--- config.mk ---
export PLATFORM = asap7
export DESIGN_NAME = cover_toggle_collector
export DESIGN_NICKNAME = d
export VERILOG_FILES = /design/src/rtl/cover_toggle_collector.sv
export SDC_FILE = /design/constraint.sdc
export NUM_CORES = 1
export LEC_CHECK = 0
export ABC_AREA = 1
export BUFFER_PORTS_ARGS = -buffer_cell BUFx2_ASAP7_75t_R
export CORE_ASPECT_RATIO = 0.7
export CORE_MARGIN = 1.2
export CORE_UTILIZATION = 50
export CORNER = BC
export CTS_BUF_LIST = BUFx16f_ASAP7_75t_R
export DETAILED_ROUTE_END_ITERATION = 8
export PLACE_DENSITY = 0.83
export SLEW_MARGIN = 10
export SYNTH_ARGS = -nofsm -noshare
export SYNTH_HDL_FRONTEND = slang
export SYNTH_SLANG_ARGS = --single-unit
--- constraint.sdc ---
# times in ps, capacitances in fF
create_clock -name clock -period 1116 [get_ports clock]
set_clock_uncertainty 15 [all_clocks]
set_input_delay 111.6 -clock clock [delete_from_list [all_inputs] [get_ports clock]]
set_output_delay 111.6 -clock clock [all_outputs]
set_load 2 [all_outputs]
--- src/rtl/cover_toggle_collector.sv ---
// Toggle-coverage collector: keeps a sticky bitmap of hit cover points and
// reports each first hit once, as an indexed event on a valid/ready stream.
// Pending events are served lowest point first, so the stream behaves as a
// priority queue rather than a FIFO.

// Per-probe-bit edge detector, used in edge mode. It turns one probe bit
// into a rising-edge hit and a falling-edge hit against the last enabled
// sample of that bit.
module cover_toggle_lane (
  input  logic enable,
  input  logic prev_ok,
  input  logic probe,
  input  logic prev,
  output logic rise,
  output logic fall
);
  // An edge needs a valid prior sample, otherwise power-up values would fake one
  assign rise = enable & prev_ok &  probe & ~prev;
  assign fall = enable & prev_ok & ~probe &  prev;
endmodule

module cover_toggle_collector #(
  parameter int          WIDTH       = 129,
  parameter int          EDGE_MODE   = 0,
  parameter int unsigned COVER_INDEX = 0,
  parameter int          IDX_W       = 64,
  localparam int         N           = WIDTH * (1 + EDGE_MODE),
  localparam int         CNT_W       = $clog2(N + 1)
) (
  input  logic               clock,
  input  logic               reset,
  input  logic               enable,
  input  logic               clear,
  input  logic [WIDTH-1:0]   probe,
  output logic               ev_valid,
  input  logic               ev_ready,
  output logic [IDX_W-1:0]   ev_index,
  output logic [CNT_W-1:0]   covered_count,
  output logic               all_covered
);
  // Width of a point number; a single-point block still needs one bit
  localparam int PW = (N > 1) ? $clog2(N) : 1;

  logic [N-1:0]  hit;      // sticky coverage bitmap
  logic [N-1:0]  pend;     // hit but not yet reported
  logic [N-1:0]  h;        // raw hits this cycle
  logic [N-1:0]  nh;       // first-time hits this cycle
  logic [N-1:0]  sel_oh;   // lowest pending point, one-hot
  logic [N-1:0]  acc_oh;   // pending bit retired by this cycle's handshake
  logic [PW-1:0] sel;      // lowest pending point, binary
  logic [CNT_W-1:0] cnt_add;

  // Raw hit vector: level mode looks at the probe directly, edge mode needs
  // the previous sample, which only exists in that configuration.
  generate
    if (EDGE_MODE != 0) begin : g_edge
      logic [WIDTH-1:0] prev;
      logic             prev_ok;

      // Previous sample tracks the probe only while enabled, so a disabled
      // gap is bridged by comparing against the last enabled value.
      always_ff @(posedge clock or posedge reset) begin
        if (reset) begin
          prev    <= '0;
          prev_ok <= 1'b0;
        end else begin
          if (enable) prev <= probe;
          if (clear)       prev_ok <= 1'b0;
          else if (enable) prev_ok <= 1'b1;
        end
      end

      for (genvar i = 0; i < WIDTH; i++) begin : g_lane
        cover_toggle_lane u_lane (
          .enable  (enable),
          .prev_ok (prev_ok),
          .probe   (probe[i]),
          .prev    (prev[i]),
          .rise    (h[2*i]),
          .fall    (h[2*i+1])
        );
      end
    end else begin : g_level
      assign h = {WIDTH{enable}} & probe;
    end
  endgenerate

  // Points already covered are filtered out, so each point reports once per epoch
  assign nh = h & ~hit;

  // Lowest pending point: isolate the lowest set bit and find its index
  always_comb begin
    sel = '0;
    for (int i = N - 1; i >= 0; i--) begin
      if (pend[i]) sel = PW'(i);
    end
  end

  assign sel_oh = pend & (~pend + N'(1));
  assign acc_oh = sel_oh & {N{ev_ready}};

  // Number of points newly covered this cycle
  always_comb begin
    cnt_add = '0;
    for (int i = 0; i < N; i++) begin
      cnt_add = cnt_add + CNT_W'(nh[i]);
    end
  end

  // Coverage state; clear beats both a simultaneous hit and a handshake
  always_ff @(posedge clock or posedge reset) begin
    if (reset) begin
      hit           <= '0;
      pend          <= '0;
      covered_count <= '0;
    end else if (clear) begin
      hit           <= '0;
      pend          <= '0;
      covered_count <= '0;
    end else begin
      hit           <= hit | nh;
      pend          <= (pend | nh) & ~acc_oh;
      covered_count <= covered_count + cnt_add;
    end
  end

  // Event stream straight from registers; with nothing pending the index
  // rests at the base value.
  assign ev_valid    = |pend;
  assign ev_index    = IDX_W'(COVER_INDEX) + IDX_W'(sel);
  assign all_covered = (covered_count == CNT_W'(N));

endmodule
==> results.json, run 1 <==
{
  "status": "finished clean",
  "grt_use_total": 0.129,
  "m3_length_um": 3350,
  "tritoncts.num_buffers": 16,
  "max_stage_delay_ps": 46,
  "period_share": 0.899,
  "synth_cell_types": 36,
  "maxSlewHeadroom": 0.123,
  "wl_per_cell_um": 2.74,
  "p_leak_nw": 162,
  "maxCapViolations": 0,
  "r2r_start": "hit[112]$_DFF_PP0_",
  "final_cell_mix": "INVx1 (436), DFFASRHQNx1 (266), TIEHIx1 (266)",
  "endpoint_kind": "register",
  "r2r_slack_ps": 247,
  "irDropWorstVdd_mv": 15.9,
  "wl_m4_um": 1830,
  "fin_area_um2": 311,
  "cts_tree": "built",
  "ys.flop_type": "DFFASRHQNx1",
  "setup_violations": 0,
  "die_w_um": 30.8,
  "top_layer": "M6",
  "via_per_inst": 7.98,
  "min_from": "hit[84]$_DFF_PP0_",
  "fmax_mhz": 997,
  "fp.dieH_um": 22.3,
  "cts_resized": 0,
  "crit_top_cell": "FAx1",
  "fin_nets": 2871,
  "yosysWarnings": 1,
  "dieArea_um2": 688,
  "critPathTopFamily": "adder cells",
  "power_density_nw_per_um2": 9210,
  "drt_iter0_drc": 822,
  "layout_commonest_cell": "INVx1",
  "tns_ps": 0,
  "rr_endpoint": "covered_count[7]$_DFF_PP0_",
  "cts_setup_buffers": 0,
  "critPathSlowestCell": "AND3x1",
  "firstDrtPassIters": 5,
  "hold_viol": 0,
  "cts.sinks": 266,
  "syn_area_um2": 283,
  "cts-hold-fix-buffers": 0,
  "startpoint_type": "input pin",
  "ant_nets": 0,
  "drv_slew": 0,
  "ys_seq_elements": 266,
  "reg2reg_depth": 35,
  "crit_type": "in2reg",
  "grt_pass1_wl_um": 11300,
  "min_path_cells": 1,
  "fp.coreArea_um2": 560,
  "period_minus_slack_ps": 1003,
  "wl_m2_um": 2250,
  "drive_gt1_frac": 0.222,
  "fp-row-count": 73,
  "yosysSeqAreaShare": 0.356,
  "port-buffer-count": 151,
  "async_flop_share": 1.00,
  "initial_utilization": 0.506,
  "syn_area_per_cell_um2": 0.126,
  "clk_pin_slew_worst_paths_ps": 13,
  "post_dp_cell_area_um2": 305,
  "htree_levels": 1,
  "grt_pass1_vias": 19700,
  "post-route-drc-count": 0,
  "gp_congestion": 0.667,
  "whs_endpoint": "hit[84]$_DFF_PP0_",
  "startpoint": "enable",
  "crit_buf_inv": 16,
  "worstMarginPinSlew_ps": 281,
  "gr-total-overflow": 0,
  "required_ps": 1142,
  "area_delta_synth_final_pct": 9.72,
  "rsz0062_at_grt": "no",
  "clk_latency_ps": 60,
  "synthCells": 2245,
  "grt_max_degree": 116,
  "vias": 22400,
  "clockBufferDepth": 3,
  "routed_wl_um": 7680,
  "antenna-diode-count": 0,
  "dpl.hpwl_um": 6240,
  "arrival_ps": 1029,
  "ctsRootBufferMaster": "BUFx16f",
  "crit_path_max_fanout": 83,
  "ioPinCount": 208,
  "hold_class": "reg2reg"
}
kinds of logic (layout without fill, tap and decap cells):
kind of cell,Yosys count,count (layout),synth area share
simple gates,825,825,0.272
buf+inv,590,647,0.109
compound gates,412,412,0.159
flops,266,266,0.356
fa+ha+maj,124,124,0.0891
xor+xnor,26,26,0.0147
other cells,2,322,0.000309
layer usage:
metal	global-route usage	vias up
M2	0.300	11900
M3	0.233	2674
M7	0	-
M6	0	0
M5	0.0214	42
M1	-	7473
M4	0.0878	306
sequential cells by signal (all words and copies together), names as in the netlist:
signal / flops
hit: 129
pend: 129
covered_count: 8
Yosys cell counts, types with 2 or more instances:
cell type	number	share of area
INVx2	11	0.0023
OA21x2	41	0.015
AND3x1	240	0.074
AO21x1	92	0.028
INVx3	7	0.0018
XNOR2x2	5	0.0028
NAND2x1	167	0.052
BUFx4f	3	0.0012
XOR2x2	21	0.012
BUFx6f	5	0.0026
INVx1	437	0.067
BUFx2	122	0.031
OA211x2	109	0.045
AND2x2	193	0.060
AOI21x1	115	0.047
NAND3x1	27	0.015
NOR2x1	45	0.014
DFFASRHQNx1	266	0.36
OR3x1	6	0.0019
OAI21x1	51	0.021
AND5x1	53	0.022
BUFx3	2	0.00062
OR4x1	19	0.0068
FAx1	123	0.089
OR5x1	5	0.0021
AND4x1	69	0.025
AO32x1	2	0.00082
cell type report:
| type | count | area (um^2) |
|---|---|---|
| sequential | 266 | 101 |
| inverter | 456 | 20.4 |
| timing repair buffer | 165 | 12.6 |
| tie | 322 | 14.1 |
| clock inverter | 9 | 0.627 |
| clock buffer | 17 | 5.45 |
| multi-input combinational | 1387 | 151 |
| tap | 183 | 5.34 |
| fill | 2632 | 249 |
power breakdown:
group | switching [mW] | internal, mW
registers | 0.0349 | 0.306
clock network | 0.134 | 0.143
logic | 1.31 | 0.929
total | 1.48 | 1.38
worst max-delay path by stage:
stage / to / cells after the start / slack, ps
after floorplan: covered_count[7]$_DFF_PP0_ / 37 / 196
after global placement: covered_count[7]$_DFF_PP0_ / 37 / 117
after detailed placement: covered_count[7]$_DFF_PP0_ / 38 / 111
after CTS: covered_count[7]$_DFF_PP0_ / 38 / 167
after global routing: covered_count[7]$_DFF_PP0_ / 38 / 78
final: covered_count[7]$_DFF_PP0_ / 38 / 113
through the flow:
step                std cells  hold slack [ps]   util  worst slack [ps]  power [mW]
detailed placement       2779             23.9  0.544               111        2.59
global route             2805             24.4  0.555              78.2        2.97
floorplan                2565             22.5      -               196        2.44
CTS                      2805             24.0  0.555               167        2.87
global placement         2779             23.4  0.544               117        2.57
finish                   2805             23.8  0.555               113        2.86
(Power assumes the default switching activity.)
==> inputs of run 2 (changes only) <==
==> constraint.sdc (replaced) <==
# times in ps, capacitances in fF
create_clock -name clock -period 1116 [get_ports clock]
set_clock_uncertainty 15 [all_clocks]
set_input_delay 55.8 -clock clock [delete_from_list [all_inputs] [get_ports clock]]
set_output_delay 55.8 -clock clock [all_outputs]
set_load 2 [all_outputs]
==> run 2 against run 1 <==
Against the previous run: die area stayed put; sequential share of layout area is 0.55 points lower; first-iteration DRC count is 3.9% higher; fmax is 6.1% higher; combinational power hardly changed; flip-flop and latch count stayed put; critical path depth is 2 lower; critical path type unchanged.
==> results.json, run 2 (synthesized netlist as in run 1, its figures left out) <==
{
  "status": "finished clean",
  "clockBufferDepth": 3,
  "internal_power_mw": 1.37,
  "drt_iter0_drc": 854,
  "critPathSlowestCell": "FAx1",
  "required_ps": 1141,
  "clk_latency_ps": 60,
  "period_minus_slack_ps": 945,
  "wl_m2_um": 2260,
  "drv_slew": 0,
  "crit_type": "in2reg",
  "port-buffer-count": 151,
  "tritoncts.num_buffers": 16,
  "routed_wl_um": 7900,
  "ctsRootBufferMaster": "BUFx16f",
  "antenna-diode-count": 0,
  "grt_pass1_vias": 20400,
  "cts-hold-fix-buffers": 72,
  "area_delta_synth_final_pct": 11.6,
  "fp-row-count": 73,
  "pwr-share-clk": 0.099,
  "crit_top_cell": "FAx1",
  "layout_commonest_cell": "INVx1",
  "maxCapViolations": 0,
  "pwr-share-comb": 0.782,
  "power_density_nw_per_um2": 9060,
  "setup_violations": 0,
  "post-route-drc-count": 0,
  "period_share": 0.847,
  "fill_cells": 2617,
  "max_stage_delay_ps": 56,
  "initial_utilization": 0.506,
  "wl_m4_um": 1900,
  "wl_per_cell_um": 2.74,
  "irDropWorstVdd_mv": 17.4,
  "startpoint_type": "input pin",
  "cts_resized": 0,
  "clk_pin_slew_worst_paths_ps": 21,
  "fp.coreArea_um2": 560,
  "ioPinCount": 208,
  "gr-total-overflow": 0,
  "crit_path_max_fanout": 96,
  "fmax_mhz": 1060,
  "p_leak_nw": 165,
  "seq_power_share": 0.118,
  "power.total_mw": 2.86,
  "m3_length_um": 3440,
  "hold_viol": 0,
  "firstDrtPassIters": 7,
  "p_sw_frac": 0.522,
  "cts.sinks": 266,
  "final_cell_mix": "INVx1 (438), DFFASRHQNx1 (266), TIEHIx1 (266)",
  "arrival_ps": 969,
  "vias": 23000,
  "dieArea_um2": 688,
  "gp_congestion": 0.675,
  "grt_max_degree": 97,
  "fp.dieH_um": 22.3,
  "cts_setup_buffers": 0,
  "rsz0062_at_grt": "no",
  "tns_ps": 0,
  "maxSlewHeadroom": 0.203,
  "dpl.hpwl_um": 6340,
  "htree_levels": 1,
  "drive_gt1_frac": 0.243,
  "hold_class": "in2reg",
  "via_per_inst": 8.00,
  "reg.largest.list": "hit: 129 flops, pend: 129 flops, covered_count: 8 flops",
  "grt_pass1_wl_um": 11700,
  "die_w_um": 30.8,
  "p_sw_mw": 1.50,
  "worstMarginPinSlew_ps": 255,
  "ant_nets": 0,
  "cts_tree": "built",
  "grt_use_total": 0.134,
  "fin_nets": 2942,
  "endpoint_kind": "register"
}
==> run 2: cell count changes in the layout (fill, tap and decap cells not counted), sizes merged <==
| cell | previous run | this run |
|---|---|---|
| BUF | 182 | 253 |
| INV | 465 | 466 |
| CKINVDC | 0 | 1 |
==> run 2: metal layers <==
layer	share of wire	up-vias	global-route usage
M1	-	7620	-
M2	0.29	12200	0.312
M3	0.44	2895	0.240
M4	0.24	315	0.0857
M5	0.036	18	0.0261
M6	0.0013	0	0
M7	0	-	0
==> run 2: final cells by class <==
cell class              instances  area (um^2)  share of cell area
multi-input cells            1387          151               0.479
well taps                     183         5.34              0.0169
clock inverters                11         1.02             0.00323
flip-flops and latches        266          101               0.319
clock buffers                  17         5.45              0.0172
repair buffers                236         17.6              0.0556
tie cells                     322         14.1              0.0446
inverters                     456         20.4              0.0646
==> run 2: power groups by stage <==
stage / sequential (mW) / combinational [mW] / clock (mW)
final: 0.339 / 2.24 / 0.285
after global routing: 0.339 / 2.33 / 0.292
after CTS: 0.338 / 2.25 / 0.283
after detailed placement: 0.344 / 2.23 / 0
after global placement: 0.343 / 2.21 / 0
after floorplan: 0.341 / 2.09 / 0
==> run 2: worst max-delay path: cells and delay by family <==
family / cells / cell delay [ps]
fa+ha+maj: 16 / 508
buf+inv: 14 / 227
simple gates: 2 / 61
xor+xnor: 2 / 49
compound gates: 2 / 29
==> run 2: final timing paths <==
check	startpoint	end	slack [ps]	cells past startpoint
max	enable	covered_count[7]$_DFF_PP0_	171	36
min	probe[31]	hit[31]$_DFF_PP0_	4	3
max reg2reg	hit[118]$_DFF_PP0_	covered_count[7]$_DFF_PP0_	216	35
min reg2reg	hit[43]$_DFF_PP0_	hit[43]$_DFF_PP0_	24	1
max in group asynchronous	reset	hit[82]$_DFF_PP0_	909	3
min in group asynchronous	reset	pend[9]$_DFF_PP0_	12	2
==> run 2: stage by stage <==
stage	area [um^2]	utilization	hold slack, ps	cells	worst slack [ps]
after floorplan	297	-	22.5	2565	252
after global placement	304	0.544	23.4	2778	141
after detailed placement	304	0.544	23.9	2778	128
after CTS	316	0.565	4.73	2878	188
after global routing	316	0.565	5.77	2878	138
final	316	0.565	4.43	2878	171
==> inputs of run 3 (changes only) <==
==> constraint.sdc (replaced) <==
# times in ps, capacitances in fF
create_clock -name clock -period 875 [get_ports clock]
set_clock_uncertainty 15 [all_clocks]
set_input_delay 43.75 -clock clock [delete_from_list [all_inputs] [get_ports clock]]
set_output_delay 43.75 -clock clock [all_outputs]
set_load 2 [all_outputs]
==> run 3 against run 2 <==
Against the previous run: global-route usage is 0.73 points higher; count of clock-buffer cells in the layout is 1 lower; utilization up 2.9 points; critical path type is now reg2reg; cell area grew 5.1%; largest power group unchanged; routed wire length is 5.6% higher; sequential share of layout area shrank 1.6 points; sequential power increased by 26%; die area unchanged.
==> results.json, run 3 (synthesized netlist as in run 1, its figures left out) <==
{
  "status": "finished clean",
  "rr_endpoint": "covered_count[7]$_DFF_PP0_",
  "ctsRootBufferMaster": "BUFx16f",
  "gp_congestion": 0.651,
  "hold_viol": 0,
  "post-route-drc-count": 0,
  "clockBufferDepth": 3,
  "fin_util": 0.594,
  "reg.largest.list": "hit: 129 flops, pend: 129 flops, covered_count: 8 flops",
  "clk_latency_ps": 60,
  "fp-row-count": 73,
  "fill_cells": 2460,
  "fin_cells": 3079,
  "worstMarginPinSlew_ps": 197,
  "initial_utilization": 0.506,
  "r2r_start": "hit[44]$_DFF_PP0_",
  "place_inst": 2841,
  "register_area_um2": 101,
  "drv_slew": 0,
  "crit_type": "reg2reg",
  "endpoint_kind": "register",
  "m3_length_um": 3830,
  "clk_pin_slew_worst_paths_ps": 14,
  "power.total_mw": 3.52,
  "vias": 24200,
  "grt_max_degree": 124,
  "fp.dieH_um": 22.3,
  "fin_nets": 3143,
  "maxSlewHeadroom": 0.384,
  "maxCapViolations": 0,
  "crit_top_cell": "FAx1",
  "power_density_nw_per_um2": 10600,
  "setup_violations": 0,
  "fmax_mhz": 1160,
  "layout_commonest_cell": "INVx1",
  "r2r_slack_ps": 10,
  "period_minus_slack_ps": 865,
  "firstDrtPassIters": 5,
  "grt_use_total": 0.141,
  "top_layer": "M6",
  "fp.coreArea_um2": 560,
  "p_leak_nw": 176,
  "routed_wl_um": 8330,
  "arrival_ps": 895,
  "cts_tree": "built",
  "rsz0062_at_grt": "yes",
  "tritoncts.num_buffers": 16,
  "die_w_um": 30.8,
  "htree_levels": 1,
  "crit_buf_inv": 15,
  "port-buffer-count": 151,
  "pre_cts_ws_ps": -24.6,
  "drt_iter0_drc": 711,
  "irDropWorstVdd_mv": 18.9,
  "startpoint_type": "register",
  "multi_input_area_um2": 152,
  "whs_ps": 2.93,
  "ioPinCount": 208,
  "antenna-diode-count": 0,
  "gr-total-overflow": 0,
  "cts.sinks": 266,
  "dieArea_um2": 688,
  "via_per_inst": 7.86,
  "dpl.hpwl_um": 6330,
  "hold_class": "in2reg",
  "fin_ws_ps": 10.1,
  "grt_pass1_wl_um": 12300,
  "crit_path_max_fanout": 2,
  "grt_pass1_vias": 21500,
  "required_ps": 905,
  "final_cell_mix": "INVx1 (439), BUFx2 (348), DFFASRHQNx1 (266), TIEHIx1 (266), AND3x1 (231)",
  "critPathSlowestCell": "FAx1",
  "area_delta_synth_final_pct": 17.3,
  "min_path_cells": 3,
  "ant_nets": 0,
  "wl_m4_um": 1890,
  "min_from": "probe[28]",
  "critPathTopFamily": "adder cells",
  "reg2reg_depth": 37,
  "wl_per_cell_um": 2.71,
  "wl_m2_um": 2250,
  "max_stage_delay_ps": 47,
  "drive_gt1_frac": 0.298,
  "period_share": 0.988,
  "whs_endpoint": "hit[28]$_DFF_PP0_"
}
## run 3: worst max path at each step
stage                                   from                    endpoint  slack [ps]  cells after the start
after floorplan                       enable  covered_count[7]$_DFF_PP0_          23                     37
after global placement                enable  covered_count[7]$_DFF_PP0_         -15                     40
after detailed placement              enable  covered_count[7]$_DFF_PP0_         -25                     39
after CTS                 hit[118]$_DFF_PP0_  covered_count[7]$_DFF_PP0_           7                     36
after global routing       hit[44]$_DFF_PP0_  covered_count[7]$_DFF_PP0_         -20                     37
final                      hit[44]$_DFF_PP0_  covered_count[7]$_DFF_PP0_          10                     37
## run 3: final cells by class
class / instances / area share
clock buffers: 16 / 0.0154
inverters: 456 / 0.0614
multi-input cells: 1387 / 0.456
well taps: 183 / 0.0161
flip-flops and latches: 266 / 0.303
tie cells: 322 / 0.0424
clock inverters: 12 / 0.00320
repair buffers: 437 / 0.102
## run 3: what timing repair did
item | 4_1_cts | 5_1_grt
endpoints found under the hold margin | 139 | 1
endpoints found under the setup margin | 0 | 1
hold buffers | 198 | 1
setup buffers | 0 | 10
gates resized for setup | 0 | 10
## run 3: routing by layer
metal,vias to the layer above,track usage
M1,8022,-
M2,12700,0.318
M3,3101,0.271
M4,381,0.0772
M5,46,0.0261
M6,0,0.00613
M7,-,0
## run 3: worst reg2reg max path, delay by kind of cell (launching register included)
| kind | cells | stage delay, ps |
|---|---|---|
| AO/OA/AOI/OAI | 2 | 28 |
| XOR/XNOR | 2 | 49 |
| adder cells (fa/ha/maj) | 16 | 461 |
| buffers and inverters | 15 | 207 |
| flip-flops | 1 | 45 |
| AND/OR/NAND/NOR | 2 | 47 |
## run 3: where the power goes
group / total (mW) / internal, mW / switching, mW
Sequential: 0.426 / 0.381 / 0.0448
Clock: 0.350 / 0.174 / 0.176
Combinational: 2.74 / 1.13 / 1.62
Total: 3.52 / 1.68 / 1.84
## run 3: stage by stage
step	setup TNS, ps	area [um^2]
2_1_floorplan	0	297
3_3_place_gp	-14.6	310
6_report	0	332
3_5_place_dp	-24.6	310
4_1_cts	0	331
5_1_grt	-19.8	332
